This design was run with modified .lib files in place of the original ASAP7 PDK's. Gate delays, capacitances and power were changed (see the excerpt below), so these are not the results of the original ASAP7. The PDK's .lef, .gds and wire RC files are unchanged.

<file path="src/rtl/rd_capture_sched.sv">
// rd_capture_sched: replays read-command spacing from the gap FIFO as
// capture_en windows of BURST_CYC clocks. A train is anchored by burst_start.
// Each later window starts gap+1 cycles after the previous window started.
module rd_capture_sched #(
  parameter int BURST_CYC = 8,
  parameter int GAP_W     = 5
) (
  input  logic             clk,
  input  logic             reset,
  input  logic             fifo_empty,
  input  logic [GAP_W:0]   fifo_rdata,
  output logic             fifo_rd_en,
  input  logic             burst_start,
  output logic             capture_en,
  output logic             capture_last,
  output logic             busy,
  output logic             sched_err,
  output logic [1:0]       sched_state
);

  typedef enum logic [1:0] {
    ST_IDLE  = 2'd0,
    ST_ARMED = 2'd1,
    ST_BURST = 2'd2,
    ST_GAP   = 2'd3
  } state_t;

  localparam int               BEAT_W    = 5;
  localparam logic [BEAT_W-1:0] BEAT_LAST = BEAT_W'(BURST_CYC - 1);
  localparam logic [BEAT_W-1:0] BEAT_ZERO = {BEAT_W{1'b0}};
  localparam logic [GAP_W-1:0]  SP_MAX    = {GAP_W{1'b1}};
  localparam logic [GAP_W-1:0]  SP_ZERO   = {GAP_W{1'b0}};
  localparam logic [GAP_W-1:0]  SP_ONE    = {{(GAP_W-1){1'b0}}, 1'b1};

  state_t              state_r;
  state_t              state_nxt_s;
  logic [BEAT_W-1:0]   beat_r;
  logic [BEAT_W-1:0]   beat_nxt_s;
  logic [GAP_W-1:0]    sp_r;
  logic [GAP_W-1:0]    sp_nxt_s;
  logic [GAP_W-1:0]    sp_inc_s;
  logic                err_r;
  logic                err_nxt_s;
  logic                pop_s;
  logic                cap_en_r;
  logic                cap_last_r;
  logic                head_ovf_s;
  logic [GAP_W-1:0]    head_gap_s;
  logic                launch_s;

  assign head_ovf_s = fifo_rdata[GAP_W];
  assign head_gap_s = fifo_rdata[GAP_W-1:0];

  // Spacing counter increment, saturating so very long gaps never alias.
  assign sp_inc_s = (sp_r == SP_MAX) ? sp_r : (sp_r + SP_ONE);

  // A valid non-overflow head whose gap matches the elapsed spacing starts
  // the next window on the following cycle.
  assign launch_s = ((state_r == ST_BURST) || (state_r == ST_GAP)) &&
                    !fifo_empty && !head_ovf_s && (sp_r == head_gap_s);

  // Next-state, counter and pop decisions.
  always_comb begin
    state_nxt_s = state_r;
    beat_nxt_s  = beat_r;
    sp_nxt_s    = sp_r;
    err_nxt_s   = err_r;
    pop_s       = 1'b0;
    case (state_r)
      ST_IDLE: begin
        beat_nxt_s = BEAT_ZERO;
        sp_nxt_s   = SP_ZERO;
        // A preamble with no read outstanding is a protocol error.
        if (burst_start) begin
          err_nxt_s = 1'b1;
        end else begin
          err_nxt_s = err_r;
        end
        // First read of a train: its gap field carries no spacing info.
        if (!fifo_empty) begin
          pop_s       = 1'b1;
          state_nxt_s = ST_ARMED;
        end else begin
          state_nxt_s = ST_IDLE;
        end
      end
      ST_ARMED: begin
        if (burst_start) begin
          state_nxt_s = ST_BURST;
          beat_nxt_s  = BEAT_ZERO;
          sp_nxt_s    = SP_ZERO;
        end else begin
          state_nxt_s = ST_ARMED;
        end
      end
      ST_BURST: begin
        sp_nxt_s = sp_inc_s;
        if (launch_s) begin
          pop_s       = 1'b1;
          state_nxt_s = ST_BURST;
          beat_nxt_s  = BEAT_ZERO;
          sp_nxt_s    = SP_ZERO;
          // Launching before the last beat cuts the current window short.
          if (beat_r != BEAT_LAST) begin
            err_nxt_s = 1'b1;
          end else begin
            err_nxt_s = err_r;
          end
        end else if (beat_r == BEAT_LAST) begin
          state_nxt_s = ST_GAP;
          beat_nxt_s  = BEAT_ZERO;
        end else begin
          state_nxt_s = ST_BURST;
          beat_nxt_s  = beat_r + 5'd1;
        end
      end
      ST_GAP: begin
        sp_nxt_s   = sp_inc_s;
        beat_nxt_s = BEAT_ZERO;
        if (launch_s) begin
          pop_s       = 1'b1;
          state_nxt_s = ST_BURST;
          sp_nxt_s    = SP_ZERO;
        end else if (!fifo_empty && head_ovf_s) begin
          // Spacing unknown: drop it and wait for the next preamble.
          pop_s       = 1'b1;
          state_nxt_s = ST_ARMED;
          sp_nxt_s    = SP_ZERO;
        end else if (!fifo_empty && (head_gap_s < sp_r)) begin
          // Entry arrived after its slot passed; resync on next preamble.
          pop_s       = 1'b1;
          err_nxt_s   = 1'b1;
          state_nxt_s = ST_ARMED;
          sp_nxt_s    = SP_ZERO;
        end else if (fifo_empty && (sp_r == SP_MAX)) begin
          state_nxt_s = ST_IDLE;
          sp_nxt_s    = SP_ZERO;
        end else begin
          state_nxt_s = ST_GAP;
        end
      end
      default: begin
        state_nxt_s = ST_IDLE;
        beat_nxt_s  = BEAT_ZERO;
        sp_nxt_s    = SP_ZERO;
      end
    endcase
  end

  // State, counters, sticky error and registered capture strobes.
  always_ff @(posedge clk or posedge reset) begin
    if (reset) begin
      state_r    <= ST_IDLE;
      beat_r     <= BEAT_ZERO;
      sp_r       <= SP_ZERO;
      err_r      <= 1'b0;
      cap_en_r   <= 1'b0;
      cap_last_r <= 1'b0;
    end else begin
      state_r    <= state_nxt_s;
      beat_r     <= beat_nxt_s;
      sp_r       <= sp_nxt_s;
      err_r      <= err_nxt_s;
      cap_en_r   <= (state_nxt_s == ST_BURST);
      cap_last_r <= (state_nxt_s == ST_BURST) && (beat_nxt_s == BEAT_LAST);
    end
  end

  // The FIFO must not advance while the block is held in reset.
  assign fifo_rd_en   = pop_s & ~reset;
  assign capture_en   = cap_en_r;
  assign capture_last = cap_last_r;
  assign busy         = (state_r != ST_IDLE);
  assign sched_err    = err_r;
  assign sched_state  = state_r;

endmodule

</file>
<file path="config.mk">
export PLATFORM = asap7
export DESIGN_NAME = rd_capture_sched
export DESIGN_NICKNAME = d
export VERILOG_FILES = /design/src/rtl/rd_capture_sched.sv
export SDC_FILE = /design/constraint.sdc
export NUM_CORES = 1
export LEC_CHECK = 0
export BC_NLDM_LIB_FILES = /design/modified/asap7sc7p5t_AO_RVT_FF_nldm_211120.lib /design/modified/asap7sc7p5t_INVBUF_RVT_FF_nldm_220122.lib /design/modified/asap7sc7p5t_OA_RVT_FF_nldm_211120.lib /design/modified/asap7sc7p5t_SIMPLE_RVT_FF_nldm_211120.lib /design/modified/asap7sc7p5t_SEQ_RVT_FF_nldm_220123.lib
export BUFFER_PORTS_ARGS = -buffer_cell BUFx4_ASAP7_75t_R
export CAP_MARGIN = 40
export CORE_MARGIN = 1
export CORE_UTILIZATION = 57
export CORNER = BC
export DETAILED_ROUTE_END_ITERATION = 10
export PLACE_DENSITY = 0.88
export SYNTH_ARGS = -nofsm -noshare
export SYNTH_HDL_FRONTEND = slang
export SYNTH_SLANG_ARGS = --single-unit
</file>
<file path="constraint.sdc">
# times in ps, capacitances in fF
create_clock -name clk -period 160 [get_ports clk]
set_input_delay 32 -clock clk [delete_from_list [all_inputs] [get_ports clk]]
set_output_delay 32 -clock clk [all_outputs]
set_load 0.5 [all_outputs]
</file>
<file path="asap7_excerpts/config.mk">
# From asap7/config.mk (excerpt)
# The design's config.mk overrides what is set with ?=.
export DONT_USE_CELLS          = *x1p*_ASAP7* *xp*_ASAP7*
export DONT_USE_CELLS          += SDF* ICG*
export IO_PLACER_H             ?= M4
export IO_PLACER_V             ?= M5
export PLACE_DENSITY ?= 0.60
export MIN_ROUTING_LAYER       ?= M2
export MIN_CLK_ROUTING_LAYER   ?= M4
export MAX_ROUTING_LAYER       ?= M7
</file>
<file path="asap7_excerpts/tech.lef">
# From asap7/lef/asap7_tech_1x_201209.lef (excerpt)
LAYER M2
  TYPE ROUTING ;
  DIRECTION HORIZONTAL ;
  WIDTH 0.018 ;
  PITCH 0.045 0.036 ;
END M2
LAYER M3
  TYPE ROUTING ;
  DIRECTION VERTICAL ;
  PITCH 0.036 ;
  WIDTH 0.018 ;
END M3
LAYER M4
  TYPE ROUTING ;
  DIRECTION HORIZONTAL ;
  PITCH 0.048 ;
  WIDTH 0.024 ;
END M4
LAYER M5
  TYPE ROUTING ;
  DIRECTION VERTICAL ;
  PITCH 0.048 ;
  WIDTH 0.024 ;
END M5
LAYER M6
  TYPE ROUTING ;
  DIRECTION HORIZONTAL ;
  PITCH 0.064 ;
  WIDTH 0.032 ;
END M6
LAYER M7
  TYPE ROUTING ;
  DIRECTION VERTICAL ;
  PITCH 0.064 ;
  WIDTH 0.032 ;
  TYPE ROUTING ;
  DIRECTION VERTICAL ;
END M7
# From asap7/lef/asap7sc7p5t_28_R_1x_220121a.lef (excerpt)
SITE asap7sc7p5t
  CLASS CORE ;
  SIZE 0.054 BY 0.270 ;
END asap7sc7p5t
</file>
<file path="asap7_excerpts/setRC.tcl">
# From asap7/setRC.tcl (excerpt)
# kohm/um and fF/um, for estimates until the routed wires are extracted.
set_layer_rc -layer M2 -resistance 4.62311E-02 -capacitance 1.84542E-01
set_layer_rc -layer M3 -resistance 3.63251E-02 -capacitance 1.53955E-01
set_layer_rc -layer M4 -resistance 2.03083E-02 -capacitance 1.89434E-01
set_layer_rc -layer M5 -resistance 1.93005E-02 -capacitance 1.71593E-01
set_layer_rc -layer M6 -resistance 1.18619E-02 -capacitance 1.76146E-01
set_layer_rc -layer M7 -resistance 1.25311E-02 -capacitance 1.47030E-01
set_wire_rc -signal -resistance 3.23151E-02 -capacitance 1.73323E-01
set_wire_rc -clock -resistance 5.13971E-02 -capacitance 1.44549E-01
</file>
<file path="asap7_excerpts/modified/cells.lib">
/* modified .lib: these are not the original PDK's values */
/* Excerpt of the modified library that the flow read. Cells: for some kinds of gate, the type with
   the most instances after synthesis (run 1). Some cells of the worst setup path after synthesis
   (run 1) are included. Some of that path's arcs have their delay table, with only the index points
   near the path's slews and loads. Where several tables fit an arc's edges, the slowest sets its
   delay; tables that set no delay on this path are left out. The other tables are samples, cut to
   their first index points. All files have the units and conditions of the first. Other cells,
   attributes and tables are omitted. */
/* /design/modified/asap7sc7p5t_AO_RVT_FF_nldm_211120.lib (modified) */
library (asap7sc7p5t_AO_RVT_FF_nldm_211120) {
  delay_model : table_lookup;
  capacitive_load_unit (1,ff);
  leakage_power_unit : "1pW";
  time_unit : "1ps";
  voltage_unit : "1V";
  input_threshold_pct_fall : 50;
  input_threshold_pct_rise : 50;
  nom_voltage : 0.77;
  output_threshold_pct_fall : 50;
  output_threshold_pct_rise : 50;
  slew_lower_threshold_pct_fall : 10;
  slew_lower_threshold_pct_rise : 10;
  slew_upper_threshold_pct_fall : 90;
  slew_upper_threshold_pct_rise : 90;
  lu_table_template (delay_template_7x7_x1) {
    variable_1 : input_net_transition;
    variable_2 : total_output_net_capacitance;
  }
  power_lut_template (power_template_7x7_x1) {
    variable_1 : input_transition_time;
    variable_2 : total_output_net_capacitance;
  }
  cell (AO21x1_ASAP7_75t_R) {
    area : 0.08748;
    leakage_power () {
      value : 68.0725;
    }
    pin (Y) {
      direction : output;
      function : "(A1 * A2) + (B)";
      timing () {
        related_pin : "A2";
        timing_sense : positive_unate;
        timing_type : combinational;
        cell_rise (delay_template_7x7_x1) {
          index_1 ("20, 40");
          index_2 ("1.44, 2.88");
          values ( \
            "11.1423, 13.6431", \
            "12.7808, 15.3189" \
          );
        }
      }
      internal_power () {
        related_pin : "B";
        when : "(!A1 * !A2)";
        rise_power (power_template_7x7_x1) {
          index_1 ("5, 10");
          index_2 ("0.72, 1.44, 2.88");
          values ( \
            "0.0847028, 0.0886876, 0.0921434", \
            "0.0806358, 0.0839147, 0.0874915" \
          );
        }
      }
    }
    pin (A1) {
      direction : input;
      capacitance : 0.76881;
    }
    pin (A2) {
      direction : input;
      capacitance : 0.786375;
    }
    pin (B) {
      direction : input;
      capacitance : 0.786734;
    }
  }
  cell (AO221x1_ASAP7_75t_R) {
    area : 0.1458;
    pin (Y) {
      direction : output;
      function : "(A1 * A2) + (B1 * B2) + (C)";
      timing () {
        related_pin : "B1";
        timing_sense : positive_unate;
        timing_type : combinational;
        when : "(A1 * !A2 * B2 * !C)";
        cell_rise (delay_template_7x7_x1) {
          index_1 ("10, 20");
          index_2 ("0.72, 1.44");
          values ( \
            "11.1577, 12.7418", \
            "12.87, 14.4494" \
          );
        }
      }
    }
    pin (A1) {
      direction : input;
      capacitance : 0.650254;
    }
    pin (A2) {
      direction : input;
      capacitance : 0.607863;
    }
    pin (B1) {
      direction : input;
      capacitance : 0.707339;
    }
    pin (B2) {
      direction : input;
      capacitance : 0.666607;
    }
    pin (C) {
      direction : input;
      capacitance : 0.662671;
    }
  }
}
/* /design/modified/asap7sc7p5t_INVBUF_RVT_FF_nldm_220122.lib (modified) */
library (asap7sc7p5t_INVBUF_RVT_FF_nldm_211120) {
  lu_table_template (delay_template_7x7_x1) {
    variable_1 : input_net_transition;
    variable_2 : total_output_net_capacitance;
  }
  cell (BUFx2_ASAP7_75t_R) {
    area : 0.0729;
    leakage_power () {
      value : 71.3225;
    }
    pin (Y) {
      direction : output;
      function : "A";
    }
    pin (A) {
      direction : input;
      capacitance : 0.634746;
    }
  }
  cell (BUFx6f_ASAP7_75t_R) {
    area : 0.1458;
    pin (Y) {
      direction : output;
      function : "A";
      timing () {
        related_pin : "A";
        timing_sense : positive_unate;
        timing_type : combinational;
        cell_rise (delay_template_7x7_x1) {
          index_1 ("5, 10");
          index_2 ("5.76, 11.52");
          values ( \
            "10.5602, 12.969", \
            "11.8451, 14.233" \
          );
        }
      }
    }
    pin (A) {
      direction : input;
      capacitance : 1.46648;
    }
  }
  cell (INVx1_ASAP7_75t_R) {
    area : 0.04374;
    leakage_power () {
      value : 24.7883;
    }
    pin (Y) {
      direction : output;
      function : "!A";
      timing () {
        related_pin : "A";
        timing_sense : negative_unate;
        timing_type : combinational;
        cell_rise (delay_template_7x7_x1) {
          index_1 ("5, 10, 20");
          index_2 ("0.72, 1.44, 2.88");
          values ( \
            "4.01549, 5.54232, 8.53211", \
            "5.15819, 6.84248, 9.8188", \
            "6.77535, 9.01259, 12.538" \
          );
        }
      }
    }
    pin (A) {
      direction : input;
      capacitance : 0.840971;
    }
  }
}
/* /design/modified/asap7sc7p5t_OA_RVT_FF_nldm_211120.lib (modified) */
library (asap7sc7p5t_OA_RVT_FF_nldm_211120) {
  lu_table_template (delay_template_7x7_x1) {
    variable_1 : input_net_transition;
    variable_2 : total_output_net_capacitance;
  }
  power_lut_template (power_template_7x7_x1) {
    variable_1 : input_transition_time;
    variable_2 : total_output_net_capacitance;
  }
  cell (OAI21x1_ASAP7_75t_R) {
    area : 0.11664;
    leakage_power () {
      value : 62.2707;
    }
    pin (Y) {
      direction : output;
      function : "(!A1 * !A2) + (!B)";
      timing () {
        related_pin : "A1";
        timing_sense : negative_unate;
        timing_type : combinational;
        cell_rise (delay_template_7x7_x1) {
          index_1 ("5, 10, 20");
          index_2 ("0.72, 1.44, 2.88");
          values ( \
            "4.2695, 5.34242, 7.41832", \
            "5.11253, 6.16862, 8.25087", \
            "6.51946, 7.82572, 10.0562" \
          );
        }
      }
      internal_power () {
        related_pin : "B";
        when : "(!A1 * A2)";
        rise_power (power_template_7x7_x1) {
          index_1 ("5, 10, 20");
          index_2 ("0.72, 1.44");
          values ( \
            "0.484197, 0.49356", \
            "0.472981, 0.47863", \
            "0.473115, 0.477402" \
          );
        }
      }
    }
    pin (A1) {
      direction : input;
      capacitance : 1.31356;
    }
    pin (A2) {
      direction : input;
      capacitance : 1.14366;
    }
    pin (B) {
      direction : input;
      capacitance : 1.46162;
    }
  }
}
/* /design/modified/asap7sc7p5t_SIMPLE_RVT_FF_nldm_211120.lib (modified) */
library (asap7sc7p5t_SIMPLE_RVT_FF_nldm_250407) {
  lu_table_template (delay_template_7x7) {
    variable_1 : input_net_transition;
    variable_2 : total_output_net_capacitance;
  }
  cell (AND2x2_ASAP7_75t_R) {
    area : 0.08748;
    cell_leakage_power : 47.5225;
    leakage_power () {
      value : 47.5225;
    }
    pin (Y) {
      direction : output;
      function : "(A * B)";
    }
    pin (A) {
      direction : input;
      capacitance : 0.559872;
    }
    pin (B) {
      direction : input;
      capacitance : 0.571241;
    }
  }
  cell (AND4x2_ASAP7_75t_R) {
    area : 0.11664;
    pin (Y) {
      direction : output;
      function : "(A * B * C * D)";
      timing () {
        related_pin : "C";
        timing_sense : positive_unate;
        timing_type : combinational;
        cell_rise (delay_template_7x7) {
          index_1 ("5, 10, 20, 40");
          index_2 ("1.44, 2.88, 5.76");
          values ( \
            "28.0601, 31.5935, 37.348", \
            "28.9044, 32.4378, 38.1882", \
            "30.4693, 33.9997, 39.7462", \
            "33.2445, 36.8482, 42.6532" \
          );
        }
      }
    }
    pin (A) {
      direction : input;
      capacitance : 0.65028;
    }
    pin (B) {
      direction : input;
      capacitance : 0.607506;
    }
    pin (C) {
      direction : input;
      capacitance : 0.605253;
    }
    pin (D) {
      direction : input;
      capacitance : 0.622807;
    }
  }
  cell (MAJx2_ASAP7_75t_R) {
    area : 0.13122;
    cell_leakage_power : 62.22;
    leakage_power () {
      value : 62.22;
    }
    pin (Y) {
      direction : output;
      function : "(A * B) + (A * C) + (B * C)";
      timing () {
        related_pin : "A";
        timing_sense : positive_unate;
        timing_type : combinational;
        cell_rise (delay_template_7x7) {
          index_1 ("5, 10");
          index_2 ("1.44, 2.88");
          values ( \
            "14.0665, 16.2427", \
            "15.289, 17.4619" \
          );
        }
      }
    }
    pin (A) {
      direction : input;
      capacitance : 0.686493;
    }
    pin (B) {
      direction : input;
      capacitance : 1.30073;
    }
    pin (C) {
      direction : input;
      capacitance : 1.12014;
    }
  }
  cell (NAND2x1_ASAP7_75t_R) {
    area : 0.08748;
    cell_leakage_power : 35.7812;
    leakage_power () {
      value : 35.7812;
    }
    pin (Y) {
      direction : output;
      function : "(!A) + (!B)";
      timing () {
        related_pin : "A";
        timing_sense : negative_unate;
        timing_type : combinational;
        cell_rise (delay_template_7x7) {
          index_1 ("5, 10");
          index_2 ("0.72, 1.44, 2.88");
          values ( \
            "4.65296, 5.85432, 8.18958", \
            "5.63639, 6.84492, 9.19608" \
          );
        }
      }
    }
    pin (A) {
      direction : input;
      capacitance : 1.46741;
    }
    pin (B) {
      direction : input;
      capacitance : 1.46955;
    }
  }
  cell (NOR2x1_ASAP7_75t_R) {
    area : 0.08748;
    cell_leakage_power : 34.8634;
    leakage_power () {
      value : 34.8634;
    }
    pin (Y) {
      direction : output;
      function : "(!A * !B)";
      timing () {
        related_pin : "A";
        timing_sense : negative_unate;
        timing_type : combinational;
        cell_rise (delay_template_7x7) {
          index_1 ("5, 10, 20");
          index_2 ("0.72, 1.44, 2.88");
          values ( \
            "5.28561, 6.75721, 9.63547", \
            "6.23502, 7.75359, 10.6463", \
            "7.45817, 9.26872, 12.4829" \
          );
        }
      }
    }
    pin (A) {
      direction : input;
      capacitance : 1.31822;
    }
    pin (B) {
      direction : input;
      capacitance : 1.33607;
    }
  }
  cell (OR3x1_ASAP7_75t_R) {
    area : 0.08748;
    cell_leakage_power : 51.6928;
    leakage_power () {
      value : 51.6928;
    }
    pin (Y) {
      direction : output;
      function : "(A) + (B) + (C)";
      timing () {
        related_pin : "A";
        timing_sense : positive_unate;
        timing_type : combinational;
        cell_rise (delay_template_7x7) {
          index_1 ("5, 10, 20");
          index_2 ("0.72, 1.44");
          values ( \
            "8.18813, 9.8942", \
            "9.3416, 11.0498", \
            "10.9172, 12.65" \
          );
        }
      }
    }
    pin (A) {
      direction : input;
      capacitance : 0.62101;
    }
    pin (B) {
      direction : input;
      capacitance : 0.582528;
    }
    pin (C) {
      direction : input;
      capacitance : 0.613955;
    }
  }
  cell (TIEHIx1_ASAP7_75t_R) {
    area : 0.04374;
    cell_leakage_power : 0.700525;
    leakage_power () {
      value : 0.700525;
    }
    pin (H) {
      direction : output;
      function : "1";
    }
  }
  cell (XOR2x1_ASAP7_75t_R) {
    area : 0.17496;
    cell_leakage_power : 72.2044;
    leakage_power () {
      value : 72.2044;
    }
    pin (Y) {
      direction : output;
      function : "(A * !B) + (!A * B)";
      timing () {
        related_pin : "A";
        timing_sense : positive_unate;
        timing_type : combinational;
        when : "!B";
        cell_rise (delay_template_7x7) {
          index_1 ("20, 40");
          index_2 ("0.72, 1.44, 2.88");
          values ( \
            "15.5721, 17.4936, 21.1155", \
            "18.5934, 20.4996, 24.0846" \
          );
        }
      }
    }
    pin (A) {
      direction : input;
      capacitance : 2.02354;
    }
    pin (B) {
      direction : input;
      capacitance : 2.01933;
    }
  }
}
/* /design/modified/asap7sc7p5t_SEQ_RVT_FF_nldm_220123.lib (modified) */
library (asap7sc7p5t_SEQ_RVT_FF_nldm_220123) {
  lu_table_template (delay_template_7x7) {
    variable_1 : input_net_transition;
    variable_2 : total_output_net_capacitance;
  }
  power_lut_template (passive_power_template_7x1) {
    variable_1 : input_transition_time;
  }
  cell (DFFASRHQNx1_ASAP7_75t_R) {
    area : 0.37908;
    leakage_power () {
      value : 76.2684;
    }
    pin (QN) {
      direction : output;
      function : "IQN";
      timing () {
        related_pin : "CLK";
        timing_sense : non_unate;
        timing_type : rising_edge;
        cell_rise (delay_template_7x7) {
          index_1 ("5, 10, 20");
          index_2 ("5.76, 11.52");
          values ( \
            "31.9105, 41.2944", \
            "32.7804, 42.1854", \
            "34.3255, 43.7269" \
          );
        }
      }
    }
    pin (CLK) {
      direction : input;
      capacitance : 0.568562;
      internal_power () {
        when : "(!D * !RESETN * !SETN * !QN)";
        rise_power (passive_power_template_7x1) {
          index_1 ("5, 10");
          values ( \
            "0.28098, 0.276914" \
          );
        }
      }
    }
    pin (D) {
      direction : input;
      capacitance : 0.704475;
    }
    pin (RESETN) {
      direction : input;
      capacitance : 0.907287;
    }
    pin (SETN) {
      direction : input;
      capacitance : 1.31584;
    }
    ff (IQN,IQNN) {
      clear : "!SETN";
      clocked_on : "CLK";
      next_state : "!D";
      preset : "!RESETN";
    }
  }
}
</file>
(results with the modified .lib)
; ---- Use of the excerpt's cells after synthesis (run 1)
[synth_cell_usage]
columns = lib_cell, n, total_area_um2
row1 = DFFASRHQNx1, 15, 5.686
row2 = INVx1, 14, 0.612
row3 = OAI21x1, 10, 1.166
row4 = AO21x1, 8, 0.700
row5 = NAND2x1, 8, 0.700
row6 = OR3x1, 6, 0.525
row7 = AND2x2, 5, 0.437
row8 = BUFx2, 4, 0.292
row9 = NOR2x1, 3, 0.262
row10 = XOR2x1, 2, 0.350
row11 = BUFx6f, 2, 0.292
row12 = AO221x1, 1, 0.146
row13 = MAJx2, 1, 0.131
row14 = AND4x2, 1, 0.117
row15 = TIEHIx1, 1, 0.044
row16 = types not in the excerpt (20), 42, 5.074
row17 = all cells, 123, 16.534

; ---- Worst setup path after synthesis (run 1), arc by arc
; OpenSTA, ideal clock, no wires.
[synth_path_start]
path_type = register -> register
launch_clk_at_ps = 0.0
[synth_path_arcs]
columns = lib_cell, pins, edge_in_out, input_slew_ps, load_fF, arc_delay_ps, t_out_ps
row1 = DFFASRHQNx1, CLK->QN, rise->rise, 0.0, 6.56, 32.3, 32.3
row2 = XOR2x1, A->Y, rise->rise, 27.6, 0.61, 16.4, 48.8
row3 = AND4x2, C->Y, rise->rise, 12.0, 5.48, 37.9, 86.7
row4 = AO21x1, A2->Y, rise->rise, 26.3, 1.47, 11.7, 98.4
row5 = BUFx6f, A->Y, rise->rise, 7.6, 9.60, 12.8, 111.2
row6 = AO221x1, B1->Y, rise->rise, 10.6, 0.61, 11.0, 122.2
row7 = AND3x2, B->Y, rise->rise, 5.6, 0.70, 20.6, 142.9
[synth_path_end]
t_arrival_ps = 142.9
required_ps = 151.5
path_slack_ps = 8.7

(results with the modified .lib)
==> qor.txt, run 1 <==
Status: complete, but fails checks
Failing checks: setup timing
Port bufs: 16
#FFs+latches synth: 15
Count leader, synth: DFFASRHQNx1
Max Slew Vio Count: 0
CTS tree: built
Crit-path max FO: 5
FF-to-FF Start: sp_r[3]
Crit Path Class: reg -> out
Clock latency on the worst-skew pair: 28 ps
Max-cap violations: 0
Clock sink count: 15
Routed WL: 321 um
Number of cells on the worst reg-to-reg path: 7
Largest cells by area after synthesis: DFFASRHQNx1 34%, OAI21x1 7.1%, OA21x2 4.9%, AO21x1 4.2%, NAND2x1 4.2%
Fin nets: 180
Total gr overflow: 0
Die Wd: 7.385 um
Fillers: 128
Area added between synthesis and finish: 27.86%
Critical-path cell list: XOR2x2, OA211x2, AO211x2, AOI21x1, OA21x2, BUFx6f
Top-area cell type share of the netlist area: 34.39%
Worst Path Required: 128 ps
YS warnings: 1
DRT Pass-1 Iters: 3
Slowest stage delay, CP: 32 ps
Sequential share of the synthesized area: 34.39%
# DRC: 0
Setup TNS: -6.699 ps
CP Capture Type: output pin
Peak supply drop: 20.45 mV
Synth Instances: 123
Hpwl dp: 255.7 um
H-tree depth: 1
Final hold viol count: 0
Die ar.: 54.54 um2
Ys async rst share: 100.0%
Row count: 19
All-Layer GR Usage: 7.813%
Placeable Area: 27.43 um2
Placer Congestion: 0.4738
CTS buffer count: 3
1st-iter DRT viols: 20
Worst setup path startpoint: sp_r[3]
Uppermost routed layer: M5
First-pass GRT wire length: 527 um
Routed M2 length: 100 um
Synth cell types: 35
WL/cell: 1.551 um
Routed wl M4: 28 um
Overall power: 790.4 uW
DRT antenna net count: 0
HP Class: reg -> reg
Most frequent cells after synthesis: 15 x DFFASRHQNx1, 14 x INVx1, 10 x OAI21x1
Pre-CTS setup slack: 2.124 ps
Setup ws final: -6.699 ps
Synth area leader: DFFASRHQNx1
Syn avg cell area: 0.1344 um2
RSZ-0062 raised after global routing: true
Setup Skew: 2.566 ps
Period utilization: 104.2%
Worst-Margin Slew: 38.15 ps
Reg clk slew, reported paths: 20 ps
Synthesized cell area: 16.53 um2
Largest net degree at the start of global routing: 16
Worst slew margin relative to its limit: 88.08%
Main flop type after synthesis: DFFASRHQNx1
Minimum clock period: 166.7 ps
M3 wire length: 181 um
Number of global-route vias before repair: 1260
Worst hold stages: 1
End of the worst hold path: sched_err
PwrDens: 37390 nW/um2
Setup slack, reg-to-reg: 9 ps
CP arrival: 135 ps
Starting Density: 60.29%
Max Clock Freq: 5.999 GHz
Leakage: 7.860 nW
Worst hold start: sched_err
Antenna cells: 0
Ratio of cells with drive above 1 in the final layout: 40.83%
Final setup fails: 1
Die height: 7.385 um
CTS Buffer Depth: 2
Via count: 1296
Slowest CP cell: DFFASRHQNx1
Reg2reg end: beat_r[1]
Root Driver: BUFx2
I/O pin count: 17
Worst Setup Start Kind: flop
Vias/cell: 6.261
[flip-flops by register name, indices dropped and copies added (netlist names)]
| signal | count |
|---|---|
| beat_r | 5 |
| sched_state | 2 |
| capture_en | 1 |
| capture_last | 1 |
| sched_err | 1 |
| sp_r | 5 |
[through the flow]
| step | hold slack (ps) | cell area, um2 | util, % | cells |
|---|---|---|---|---|
| after floorplan | 20.15 | 17.15 | - | 137 |
| after global placement | 20.73 | 20.12 | 73.37 | 195 |
| after detailed placement | 21.11 | 20.12 | 73.37 | 195 |
| after CTS | 21.09 | 20.53 | 74.85 | 200 |
| after global routing | 22.02 | 21.14 | 77.09 | 207 |
| final | 21.13 | 21.14 | 77.09 | 207 |
[power breakdown]
part | leakage, nW | internal (mW) | total [mW] | switching [mW]
sequential | 0.647 | 0.137 | 0.200 | 0.0628
combinational | 7.08 | 0.256 | 0.507 | 0.251
clock | 0.132 | 0.0282 | 0.0834 | 0.0552
total | 7.86 | 0.421 | 0.790 | 0.369
[what timing repair did]
action / 4_1_cts / 5_1_grt
setup endpoints to repair: 1 / 1
setup buffers: 1 / 7
hold buffers: 0 / 0
gates resized for setup: 2 / 0
hold endpoints to repair: 0 / 0
pin swaps: 5 / 2
[metal layers]
layer	up-vias	track usage, %
M1	499	-
M2	698	14.22
M3	85	18.98
M4	14	2.554
M5	0	1.713
M6	0	0
M7	-	0
[worst max-delay path, delay by kind of cell, from the launching register on]
kind | cells | cell delay (ps)
AO/OA/AOI/OAI | 4 | 41
flip-flops | 1 | 32
XOR/XNOR | 1 | 24
buffers and inverters | 1 | 8
[worst max path at each step]
stage	endpoint	slack, ps
after floorplan	capture_last	9
after global placement	fifo_rd_en	3
after detailed placement	fifo_rd_en	2
after CTS	fifo_rd_en	-11
after global routing	fifo_rd_en	-8
final	fifo_rd_en	-7
[layout by cell type, fill, tap and decap left out, drive strengths merged]
master and instances:
AND3 4, NOR3 2, AND4 2, OR2 2, OA211 5, INV 16, TIEHI 15, NOR2 3
BUF 40, XOR2 4, OR5 1, AO211 1, NAND2 8, MAJ 1, OAI22 2, AOI21 3
AO221 1, AO32 2, DFFASRHQN 15, AO21 8, AO22 2, OAI21 10, OR3 7, AOI211 2
OA21 8, AND2 5
[cell type report]
type,count,area (um2),share of cell area (%)
Multi-Input combinational cell,83,9.215,43.59
Sequential cell,15,5.686,26.90
Timing Repair Buffer,37,3.514,16.62
Tap cell,38,1.108,5.241
Inverter,15,0.6853,3.241
Tie cell,15,0.6561,3.103
Clock buffer,3,0.2187,1.034
Clock inverter,1,0.05832,0.2759
[kinds of logic (layout without fill, tap and decap cells)]
logic type / count (synthesis) / after routing / share of synthesized area [%]
buffers and inverters: 24 / 56 / 9.612
AO/OA/AOI/OAI: 44 / 44 / 31.04
adder cells (fa/ha/maj): 1 / 1 / 0.7937
XOR/XNOR: 4 / 4 / 4.056
AND/OR/NAND/NOR: 34 / 34 / 19.84
flip-flops: 15 / 15 / 34.39
other: 1 / 15 / 0.2646
Note: power is estimated with default switching activity, not from simulation.
==> run 2, diff against run 1 <==
--- a/config.mk
+++ b/config.mk
@@ -9,10 +9,10 @@
 export BUFFER_PORTS_ARGS = -buffer_cell BUFx4_ASAP7_75t_R
 export CAP_MARGIN = 40
 export CORE_MARGIN = 1
-export CORE_UTILIZATION = 57
+export CORE_UTILIZATION = 62
 export CORNER = BC
 export DETAILED_ROUTE_END_ITERATION = 10
-export PLACE_DENSITY = 0.88
+export PLACE_DENSITY = 0.94
 export SYNTH_ARGS = -nofsm -noshare
 export SYNTH_HDL_FRONTEND = slang
 export SYNTH_SLANG_ARGS = --single-unit
==> constraint.sdc (replaced) <==
# times in ps, capacitances in fF
create_clock -name clk -period 200 [get_ports clk]
set_input_delay 40 -clock clk [delete_from_list [all_inputs] [get_ports clk]]
set_output_delay 40 -clock clk [all_outputs]
set_load 0.5 [all_outputs]
(results with the modified .lib)
==> qor.txt, run 2 (synthesis results as in run 1) <==
H-tree depth: 1
Worst hold start: sched_err
Die ar.: 51.32 um2
Crit Path Class: reg -> out
Clock sink count: 15
Placer Congestion: 0.4691
Setup slack, reg-to-reg: 47 ps
Area added between synthesis and finish: 17.81%
Clock share of power: 11.5%
Final setup fails: 0
Hpwl dp: 239.7 um
Die Wd: 7.164 um
Total gr overflow: 0
Internal power: 298.9 uW
First-pass GRT wire length: 514 um
Slowest CP cell: AND4x2
HP Class: reg -> reg
CTS buffer count: 3
Setup bufs post-CTS: 0
DRT Pass-1 Iters: 2
Reg clk slew, reported paths: 17 ps
Hold buffer count at cts: 0
Psw: 278.6 uW
RSZ-0062 raised after global routing: false
CTS tree: built
I/O pin count: 17
DRT antenna net count: 0
PostCTS Resize Cnt: 0
Fin nets: 162
Peak supply drop: 16.06 mV
PwrDens: 29650 nW/um2
Routed WL: 296 um
Slowest stage delay, CP: 39 ps
Period utilization: 97.61%
Die height: 7.164 um
Worst Setup Start Kind: flop
Clock latency on the worst-skew pair: 27 ps
Ratio of cells with drive above 1 in the final layout: 33.77%
Status: finished clean
1st-iter DRT viols: 21
CP Capture Type: output pin
CP arrival: 155 ps
Setup TNS: 0 ps
Share of power burned in registers: 31.3%
Number of cells on the worst reg-to-reg path: 6
Largest net degree at the start of global routing: 16
# DRC: 0
All-Layer GR Usage: 7.832%
Antenna cells: 0
Vias/cell: 6.647
Worst Path Required: 160 ps
Placeable Area: 24.93 um2
Crit-path max FO: 6
Reg2reg end: beat_r[1]
Worst slew margin relative to its limit: 86.57%
WL/cell: 1.583 um
Minimum clock period: 195.2 ps
Setup Skew: 2.222 ps
Max Slew Vio Count: 0
Row count: 18
Max Clock Freq: 5.122 GHz
Number of global-route vias before repair: 1184
Root Driver: BUFx2
Fillers: 132
Worst-Margin Slew: 42.98 ps
End of the worst hold path: sched_err
Gate power share: 57.2%
Max-cap violations: 0
Starting Density: 66.32%
FF-to-FF Start: sp_r[0]
Worst hold stages: 1
CTS Buffer Depth: 2
Commonest non-fill, non-tap cell in the layout: BUFx4
Overall power: 577.6 uW
Switch share: 48.24%
Via count: 1243
Leakage: 6.277 nW
Critical-path cell list: XOR2x1, AND4x2, AO32x1, OA21x2, BUFx4
Commonest cells after routing, fill and taps aside: 16 x BUFx4, 15 x DFFASRHQNx1, 15 x TIEHIx1, 14 x INVx1, 10 x OAI21x1
Port bufs: 16
Final hold viol count: 0
## run 2: cell types whose count changed in the layout (fill, tap and decap cells not counted), sizes merged
cell,previous run,this run
BUF,40,23
INV,16,15
## run 2: power by group through the flow
stage	combinational, mW	sequential, mW	clock, mW
after CTS	0.330	0.180	0.0673
after detailed placement	0.329	0.183	0
after floorplan	0.344	0.136	0
final	0.331	0.181	0.0664
after global placement	0.322	0.180	0
after global routing	0.344	0.184	0.0709
## run 2: layer usage
layer  routed length, um  GRT usage [%]  part of all wire [%]  up-vias
M1                     -              -                     -      463
M2                   100          16.06                    34      676
M3                   159          17.17                    54       90
M4                    26          2.399                   8.8       14
M5                     9          2.367                   3.0        0
M6                     0              0                     0        0
M7                     0              0                     0        -
## run 2: through the flow
| stage | area, um2 | util (%) | setup WS [ps] | hold WS, ps | instances |
|---|---|---|---|---|---|
| 6_report | 19.48 | 78.13 | 4.774 | 21.28 | 187 |
| 5_1_grt | 19.48 | 78.13 | 0.7917 | 21.68 | 187 |
| 3_5_place_dp | 19.19 | 76.96 | 18.54 | 21.04 | 183 |
| 3_3_place_gp | 19.19 | 76.96 | 19.90 | 20.93 | 183 |
| 2_1_floorplan | 17.15 | - | 43.63 | 20.15 | 137 |
| 4_1_cts | 19.48 | 78.13 | 5.423 | 21.05 | 187 |
## run 2: worst max-delay path by stage
stage	start	endpoint	slack (ps)	cells past startpoint
2_1_floorplan	fifo_rdata[3]	fifo_rd_en	44	6
3_3_place_gp	fifo_rdata[1]	fifo_rd_en	20	6
3_5_place_dp	fifo_rdata[1]	fifo_rd_en	19	6
4_1_cts	sp_r[1]	fifo_rd_en	5	5
5_1_grt	sp_r[1]	fifo_rd_en	0.8	5
6_report	sp_r[1]	fifo_rd_en	5	5
## run 2: cell type report
type                    instances  area (um2)  area share, %
multi-input cells              83       9.215          47.31
well taps                      36       1.050          5.389
inverters                      15      0.6853          3.518
flip-flops and latches         15       5.686          29.19
repair buffers                 19       1.895          9.731
tie cells                      15      0.6561          3.368
clock buffers                   4      0.2916          1.497
## run 2: worst max-delay path: cells and delay by family, from the launching register on
family | cells | cell delay (ps)
and+or+nand+nor | 1 | 39
DFF | 1 | 37
AOI/OAI and AO/OA | 2 | 21
xor gates and xnor gates | 1 | 18
buffers and inverters | 1 | 13
